===== src/rtl/add_job_sched_pkg.sv =====
// Shared types for the add-by-increment job scheduler.
// Holds the FSM state encoding and the default operand width.
package add_job_sched_pkg;

   localparam int DEF_W = 16;

   typedef enum logic [1:0] {
      IDLE  = 2'd0,
      COUNT = 2'd1,
      DONE  = 2'd2
   } state_e;

endpackage


===== src/rtl/add_job_sched_rr_arb2.sv =====
// rr_arb2: two-way round-robin arbiter with a last-grant pointer.
// Ports: clk_i, rst_ni (async, active-low), req_i[1:0], advance_i, gnt_o[1:0] one-hot.
module rr_arb2 (
   input  logic       clk_i,
   input  logic       rst_ni,
   input  logic [1:0] req_i,
   input  logic       advance_i,
   output logic [1:0] gnt_o
);

   // Index granted most recently; 1 after reset so index 0 wins the first tie.
   logic last_q;

   always_comb begin
      gnt_o = 2'b00;
      unique case (req_i)
         2'b01:   gnt_o = 2'b01;
         2'b10:   gnt_o = 2'b10;
         2'b11:   gnt_o = last_q ? 2'b01 : 2'b10;
         default: gnt_o = 2'b00;
      endcase
   end

   always_ff @(posedge clk_i or negedge rst_ni) begin
      if (!rst_ni) begin
         last_q <= 1'b1;
      end else if (advance_i && (gnt_o != 2'b00)) begin
         last_q <= gnt_o[1];
      end
   end

endmodule


===== src/rtl/add_job_sched.sv =====
// Two-requester job scheduler: adds a+b by loading a and incrementing b times.
// Ports: clk, rst (async low), req_valid/req_ready + operands, res_valid/res_ready, res, res_id, cnt, busy.
module add_job_sched
   import add_job_sched_pkg::*;
#(
   parameter int W = DEF_W
) (
   input  logic         clk,
   input  logic         rst,
   input  logic [1:0]   req_valid,
   input  logic [W-1:0] req_a0,
   input  logic [W-1:0] req_b0,
   input  logic [W-1:0] req_a1,
   input  logic [W-1:0] req_b1,
   output logic [1:0]   req_ready,
   output logic         res_valid,
   input  logic         res_ready,
   output logic [W:0]   res,
   output logic         res_id,
   output logic [W:0]   cnt,
   output logic         busy
);

   localparam logic [W:0] ONE = (W+1)'(1);

   state_e       state_q, state_d;
   logic [W:0]   res_q, res_d;
   logic [W:0]   cnt_q, cnt_d;
   logic [W-1:0] a_q, a_d;
   logic [W-1:0] b_q, b_d;
   logic         id_q, id_d;
   logic [1:0]   gnt;
   logic         adv;
   logic [W-1:0] sel_a, sel_b;

   rr_arb2 u_arb (
      .clk_i     (clk),
      .rst_ni    (rst),
      .req_i     (req_valid),
      .advance_i (adv),
      .gnt_o     (gnt)
   );

   assign sel_a = gnt[1] ? req_a1 : req_a0;
   assign sel_b = gnt[1] ? req_b1 : req_b0;

   always_comb begin
      state_d = state_q;
      res_d   = res_q;
      cnt_d   = cnt_q;
      a_d     = a_q;
      b_d     = b_q;
      id_d    = id_q;
      adv     = 1'b0;
      unique case (state_q)
         IDLE: begin
            if (req_valid != 2'b00) begin
               adv     = 1'b1;
               res_d   = {1'b0, sel_a};
               cnt_d   = {1'b0, sel_b};
               a_d     = sel_a;
               b_d     = sel_b;
               id_d    = gnt[1];
               state_d = COUNT;
            end
         end
         COUNT: begin
            // cnt reaching zero costs one extra cycle before DONE.
            if (cnt_q != '0) begin
               cnt_d = cnt_q - ONE;
               res_d = res_q + ONE;
            end else begin
               state_d = DONE;
            end
         end
         DONE: begin
            if (res_ready) state_d = IDLE;
         end
         default: state_d = IDLE;
      endcase
   end

   always_ff @(posedge clk or negedge rst) begin
      if (!rst) begin
         state_q <= IDLE;
         res_q   <= '0;
         cnt_q   <= '0;
         a_q     <= '0;
         b_q     <= '0;
         id_q    <= 1'b0;
      end else begin
         state_q <= state_d;
         res_q   <= res_d;
         cnt_q   <= cnt_d;
         a_q     <= a_d;
         b_q     <= b_d;
         id_q    <= id_d;
      end
   end

   // Grant is only offered in IDLE and is forced low while reset is held.
   assign req_ready = (state_q == IDLE && rst) ? gnt : 2'b00;
   assign res_valid = (state_q == DONE);
   assign busy      = (state_q != IDLE);
   assign res       = res_q;
   assign cnt       = cnt_q;
   assign res_id    = id_q;

endmodule

===== config.mk =====
export PLATFORM = ihp-sg13g2
export DESIGN_NAME = add_job_sched
export DESIGN_NICKNAME = d
export VERILOG_FILES = /design/src/rtl/add_job_sched_pkg.sv /design/src/rtl/add_job_sched_rr_arb2.sv /design/src/rtl/add_job_sched.sv
export SDC_FILE = /design/constraint.sdc
export NUM_CORES = 1
export LEC_CHECK = 0
export BUFFER_PORTS_ARGS = -buffer_cell sg13g2_buf_2
export CAP_MARGIN = 10
export CELL_PAD_IN_SITES_DETAIL_PLACEMENT = 1
export CELL_PAD_IN_SITES_GLOBAL_PLACEMENT = 1
export CORE_MARGIN = 20
export CORE_UTILIZATION = 42
export CTS_CLUSTER_SIZE = 6
export DETAILED_ROUTE_END_ITERATION = 12
export PLACE_DENSITY_LB_ADDON = 0.1
export SLEW_MARGIN = 20
export SYNTH_ARGS = -nofsm -noshare
export SYNTH_HDL_FRONTEND = slang
export SYNTH_SLANG_ARGS = --single-unit

===== constraint.sdc =====
create_clock -name clk -period 3.4 [get_ports clk]
set_input_delay 0.51 -clock clk [delete_from_list [all_inputs] [get_ports clk]]
set_output_delay 0.51 -clock clk [all_outputs]
set_load 0.02 [all_outputs]

==> impl_metrics.env, run 1 <==
export IMPL_wl_metal4_microns=130
export IMPL_cts_tree="built"
export IMPL_maxCapViolCount=0
export IMPL_first_pass_iters=4
export IMPL_chipHeight_microns=147
export IMPL_antenna_found_initial=0
export IMPL_power_switching_w=0.000531
export IMPL_synth_area_sq_um=4770
export IMPL_hold_buffers=0
export IMPL_dp_final_hpwl_microns=11300
export IMPL_initial_utilization=0.441
export IMPL_io_buffers=107
export IMPL_status="complete, no violations"
export IMPL_slew_viol_final=0
export IMPL_regArea_sq_um=1860
export IMPL_critPathArrivalTime_ns=2.17
export IMPL_critPathMaxFanout=8
export IMPL_hold_class="reg -> reg"
export IMPL_dr_first_iter_drc_count=159
export IMPL_hold_violations=0
export IMPL_p_leak_nw=289
export IMPL_clockBufferDepth=2
export IMPL_cts_max_level=3
export IMPL_postSynthAreaPerCell_sq_um=14.9
export IMPL_worstRegToRegCells=7
export IMPL_area_growth_synth_to_final_pct=24.9
export IMPL_setup_tns_ns=0
export IMPL_gr_total_overflow=0
export IMPL_multiInputGateArea_sq_um=2690
export IMPL_crit_path_end_kind="register"
export IMPL_maxSlewHeadroom=0.810
export IMPL_criticalPathCategory="reg -> reg"
export IMPL_seqPwrFrac=0.561
export IMPL_final_common_cell="buf_2"
export IMPL_antennaDiodeCount=0
export IMPL_ys_warn_count=1
export IMPL_track_usage=0.0872
export IMPL_p_clk_frac=0.127
export IMPL_synthCells=321
export IMPL_cts_resized=0
export IMPL_cp_required_ns=3.49
export IMPL_cts_root_buf="buf_4"
export IMPL_fmax_mhz=480
export IMPL_core_area_sq_um=10800
export IMPL_clock_sinks=38
export IMPL_p_per_area_nw_per_um2=277
export IMPL_first_global_vias=3092
export IMPL_synthFlopType="dfrbpq_1"
export IMPL_drv_fanout=0
export IMPL_p_int_w=0.00112
export IMPL_min_period_ns=2.08
export IMPL_clk_latency_ns=0.22
export IMPL_final_cells=450
export IMPL_routed_via_count=2863
export IMPL_cts_made_buffers=9
export IMPL_chipWidth_microns=147
export IMPL_p_sw_frac=0.321
export IMPL_top_layer="Metal4"
export IMPL_start_kind="register"
export IMPL_placementRows=27
export IMPL_grt_pass1_wl_microns=21300
export IMPL_utilization=0.551
export IMPL_ant_nets=0
export IMPL_wl_per_cell_microns=30.9
export IMPL_finalSetupViolCount=0
export IMPL_rsz0062_at_grt="no"
export IMPL_grt_max_degree=9
export IMPL_ios=108
export IMPL_whs_ns=0.290
export IMPL_nFillCells=781
export IMPL_route_detailed_drc=0
export IMPL_power_frac_comb=0.312
export IMPL_synth_seq_area_share=0.390
export IMPL_fin_crit_sh=0.613
export IMPL_synth_distinct_cells=27
export IMPL_clk_pin_slew_ns=0.05
export IMPL_die_area_sq_um=21500
export IMPL_clock_skew_ns=0.00870
export IMPL_final_cell_mix="buf_2 (107), o21ai_1 (46), dfrbpq_1 (38)"
export IMPL_holdPathStages=2
export IMPL_wl_microns=13900
export IMPL_drt_metal2_wl_microns=7860
export IMPL_n_tap_cell=0
export IMPL_wl_metal3_microns=5920
export IMPL_drive_above_1_share=0.262
export IMPL_ys_ff_latch=38
export IMPL_syn_nets=390
export IMPL_vdd_drop_max_mv=3.15
export IMPL_worst_pin_slew_ns=0.477
export IMPL_gp_congestion=0.527
export IMPL_post_cts_setup_buffers=0
export IMPL_dp_cells=439
export IMPL_viasPerCell=6.36
export IMPL_nNetsFinal=519
[registers in the layout, summed over array words and instances, names as in the netlist]
signal / count
cnt: 17
res: 17
state_q: 2
res_id: 1
u_arb.last_q: 1
[kinds of logic after synthesis]
logic type | Yosys count | synth area share
muxes | 34 | 0.129
DFF | 38 | 0.390
buffers and inverters | 34 | 0.0456
and+or+nand+nor | 122 | 0.240
AOI/OAI and AO/OA | 92 | 0.192
xor gates and xnor gates | 1 | 0.00304
[synthesized netlist by cell type, types with 2 or more instances]
cell      instances  area [sq um]
nor4_1            4          43.5
a221oi_1          7           102
dfrbpq_1         38          1860
and3_1            2          25.4
or3_1             2          25.4
inv_1            17          92.5
and4_1            5          72.6
a21o_1            5          63.5
mux2_1           34           617
nor3_2            2          32.7
a22oi_1          13           141
nand3b_1          2          25.4
nand2_1          20           145
o21ai_1          46           417
or4_1             5          72.6
nor2b_1           2          18.1
nor2_1           23           167
or2_1             2          18.1
a21oi_1          21           191
and2_1            9          81.6
nand4_1          11           120
buf_1            16           116
nand3_1          18           163
nor3_1           10          90.7
nand2b_1          5          45.4
[layer usage]
| metal | up-vias | track usage |
|---|---|---|
| Metal5 | - | 0 |
| Metal4 | 0 | 0 |
| Metal3 | 35 | 0.131 |
| Metal2 | 1346 | 0.230 |
| Metal1 | 1482 | - |
[power by group through the flow]
stage	clock (W)	combinational [W]	sequential [W]
2_1_floorplan	0	0.000215	0.000987
3_5_place_dp	0	0.000518	0.000931
6_report	0.000210	0.000515	0.000928
3_3_place_gp	0	0.000508	0.000921
4_1_cts	0.000212	0.000522	0.000926
5_1_grt	0.000229	0.000570	0.000943
[final timing paths]
| check | slack (ns) | startpoint | endpoint |
|---|---|---|---|
| worst max-delay path | 1.32 | cnt[8] | res[0] |
| worst min-delay path | 0.29 | res_id | res_id |
| worst max register to register | 1.32 | cnt[8] | res[0] |
| worst min register to register | 0.29 | res_id | res_id |
| max in group asynchronous | 1.85 | rst | res[7] |
| min in group asynchronous | 0.49 | rst | res_id |
[final cells by class]
cell class / instances / share of cell area
clock inverter: 2 / 0.00183
multi-input combinational: 249 / 0.452
clock buffer: 9 / 0.0219
timing repair buffer: 135 / 0.197
inverter: 17 / 0.0155
sequential: 38 / 0.312
[through the flow]
step           worst slack, ns  total power, W  instance area (sq um)
3_3_place_gp              1.38         0.00143                   5820
3_5_place_dp              1.31         0.00145                   5820
4_1_cts                   1.29         0.00166                   5960
5_1_grt                   1.12         0.00174                   5960
2_1_floorplan             1.73         0.00120                   4770
6_report                  1.32         0.00165                   5960
[critical path, cell delays in order, from the launching register on]
cell and delay, ns:
dfrbpq_1 0.23, nor4_1 0.26, nand4_1 0.35, o21ai_1 0.47, buf_1 0.26, buf_1 0.22, a21oi_1 0.07, a22oi_1 0.09
No activity file was read; power rests on OpenSTA's default activity.
==> run 2, diff against run 1 <==
--- a/config.mk
+++ b/config.mk
@@ -10,7 +10,7 @@
 export CELL_PAD_IN_SITES_DETAIL_PLACEMENT = 1
 export CELL_PAD_IN_SITES_GLOBAL_PLACEMENT = 1
 export CORE_MARGIN = 20
-export CORE_UTILIZATION = 42
+export CORE_UTILIZATION = 39
 export CTS_CLUSTER_SIZE = 6
 export DETAILED_ROUTE_END_ITERATION = 12
 export PLACE_DENSITY_LB_ADDON = 0.1
==> constraint.sdc (replaced) <==
create_clock -name clk -period 2 [get_ports clk]
set_input_delay 0.3 -clock clk [delete_from_list [all_inputs] [get_ports clk]]
set_output_delay 0.3 -clock clk [all_outputs]
set_load 0.02 [all_outputs]
==> run 2 against run 1 <==
- sequential share of layout area down 0.31 points
- via count down 0.35%
- final cell count up 1.3%
- combinational power up 70%
- routed wire length up 0.79%
- critical endpoint is now cnt[4]
- sequential cell count unchanged
- global-route usage down 0.29 points
- design area up 1.0%
- first-iteration DRC count down 2.5%
- non-clock buffer count up 6
- clock power up 69%
- largest power group unchanged
==> impl_metrics.env, run 2 (synthesized netlist as in run 1, its figures left out) <==
export IMPL_status="complete, no violations"
export IMPL_p_sw_frac=0.317
export IMPL_p_int_w=0.00191
export IMPL_whs_ns=0.267
export IMPL_clockBufferDepth=2
export IMPL_antennaDiodeCount=0
export IMPL_maxSlewHeadroom=0.827
export IMPL_routed_via_count=2853
export IMPL_grt_pass1_wl_microns=21000
export IMPL_rsz0062_at_grt="no"
export IMPL_area_growth_synth_to_final_pct=26.2
export IMPL_grt_max_degree=9
export IMPL_clk_pin_slew_ns=0.04
export IMPL_wl_metal4_microns=261
export IMPL_final_common_cell="buf_2"
export IMPL_p_clk_frac=0.126
export IMPL_hold_class="in -> reg"
export IMPL_clock_skew_ns=0.00432
export IMPL_fin_crit_sh=0.802
export IMPL_route_detailed_drc=0
export IMPL_power_switching_w=0.000888
export IMPL_nNetsFinal=525
export IMPL_wl_per_cell_microns=30.7
export IMPL_dp_final_hpwl_microns=11600
export IMPL_finalSetupViolCount=0
export IMPL_fin_area_sq_um=6020
export IMPL_clock_sinks=38
export IMPL_min_period_ns=1.60
export IMPL_p_leak_nw=339
export IMPL_final_cell_mix="buf_2 (112), o21ai_1 (46), dfrbpq_1 (38)"
export IMPL_criticalPathCategory="reg -> reg"
export IMPL_top_layer="Metal4"
export IMPL_n_tap_cell=0
export IMPL_final_cells=456
export IMPL_ant_nets=0
export IMPL_io_buffers=107
export IMPL_dp_cells=444
export IMPL_multiInputGateArea_sq_um=2690
export IMPL_track_usage=0.0843
export IMPL_worst_pin_slew_ns=0.433
export IMPL_critPathMaxFanout=8
export IMPL_utilization=0.515
export IMPL_core_area_sq_um=11700
export IMPL_vdd_drop_max_mv=4.50
export IMPL_hold_buffers=0
export IMPL_setup_tns_ns=0
export IMPL_first_pass_iters=4
export IMPL_ios=108
export IMPL_placementRows=28
export IMPL_fmax_mhz=623
export IMPL_die_area_sq_um=22700
export IMPL_nFillCells=858
export IMPL_viasPerCell=6.26
export IMPL_chipHeight_microns=151
export IMPL_cts_tree="built"
export IMPL_wl_metal3_microns=6270
export IMPL_cts_max_level=3
export IMPL_power_frac_comb=0.312
export IMPL_gp_congestion=0.551
export IMPL_gr_total_overflow=0
export IMPL_drive_above_1_share=0.272
export IMPL_seqPwrFrac=0.561
export IMPL_hold_violations=0
export IMPL_drt_metal2_wl_microns=7480
export IMPL_dr_first_iter_drc_count=155
export IMPL_drv_fanout=0
export IMPL_clk_latency_ns=0.23
export IMPL_p_per_area_nw_per_um2=465
export IMPL_initial_utilization=0.408
export IMPL_maxCapViolCount=0
export IMPL_critPathArrivalTime_ns=1.71
export IMPL_dpl_cell_area_sq_um=5870
export IMPL_cts_made_buffers=9
export IMPL_wl_microns=14000
export IMPL_crit_path_end_kind="register"
export IMPL_start_kind="register"
export IMPL_slew_viol_final=0
export IMPL_regArea_sq_um=1860
export IMPL_antenna_found_initial=0
export IMPL_cp_required_ns=2.10
export IMPL_cts_root_buf="buf_4"
export IMPL_first_global_vias=3042
export IMPL_chipWidth_microns=151
## run 2: path summary, 6_finish.rpt
check                      startpoint            to  slack [ns]  depth (start not counted)
max in group asynchronous         rst        res[4]        1.15                          3
min reg2reg                    res_id        res_id        0.29                          2
max                            cnt[8]        cnt[4]        0.40                          7
min                         res_ready    state_q[1]        0.27                          3
max reg2reg                    cnt[8]        cnt[4]        0.40                          7
min in group asynchronous         rst  u_arb.last_q        0.29                          1
## run 2: repair_timing
item	CTS	global route
setup endpoints to repair	0	2
setup buffers	0	1
gates resized for setup	0	0
## run 2: metal layers
layer	GRT usage	up-vias
Metal3	0.132	48
Metal5	0	-
Metal2	0.214	1316
Metal4	0	0
Metal1	-	1489
## run 2: power by group through the flow
stage	Sequential (W)	Combinational [W]	Clock, W
2_1_floorplan	0.00168	0.000365	0
3_3_place_gp	0.00156	0.000868	0
3_5_place_dp	0.00158	0.000883	0
4_1_cts	0.00157	0.000889	0.000360
5_1_grt	0.00160	0.000968	0.000385
6_report	0.00157	0.000874	0.000354
## run 2: area by class of cell
cell class	instances	area share
Inverter	17	0.0154
Clock buffer	9	0.0217
Sequential cell	38	0.309
Clock inverter	2	0.00181
Timing Repair Buffer	141	0.205
Multi-Input combinational cell	249	0.447
## run 2: critical path, stage by stage (launching register included)
cell and delay (ns):
dfrbpq_1 0.23, nor4_1 0.25, nand4_1 0.22, o21ai_1 0.18, buf_1 0.20, buf_1 0.23
o21ai_1 0.11, o21ai_1 0.05
## run 2: per-stage QoR
step / power (W) / setup WS [ns]
final: 0.00280 / 0.396
after CTS: 0.00282 / 0.186
after global routing: 0.00295 / 0.175
after floorplan: 0.00204 / 0.611
after global placement: 0.00243 / 0.327
after detailed placement: 0.00246 / 0.202
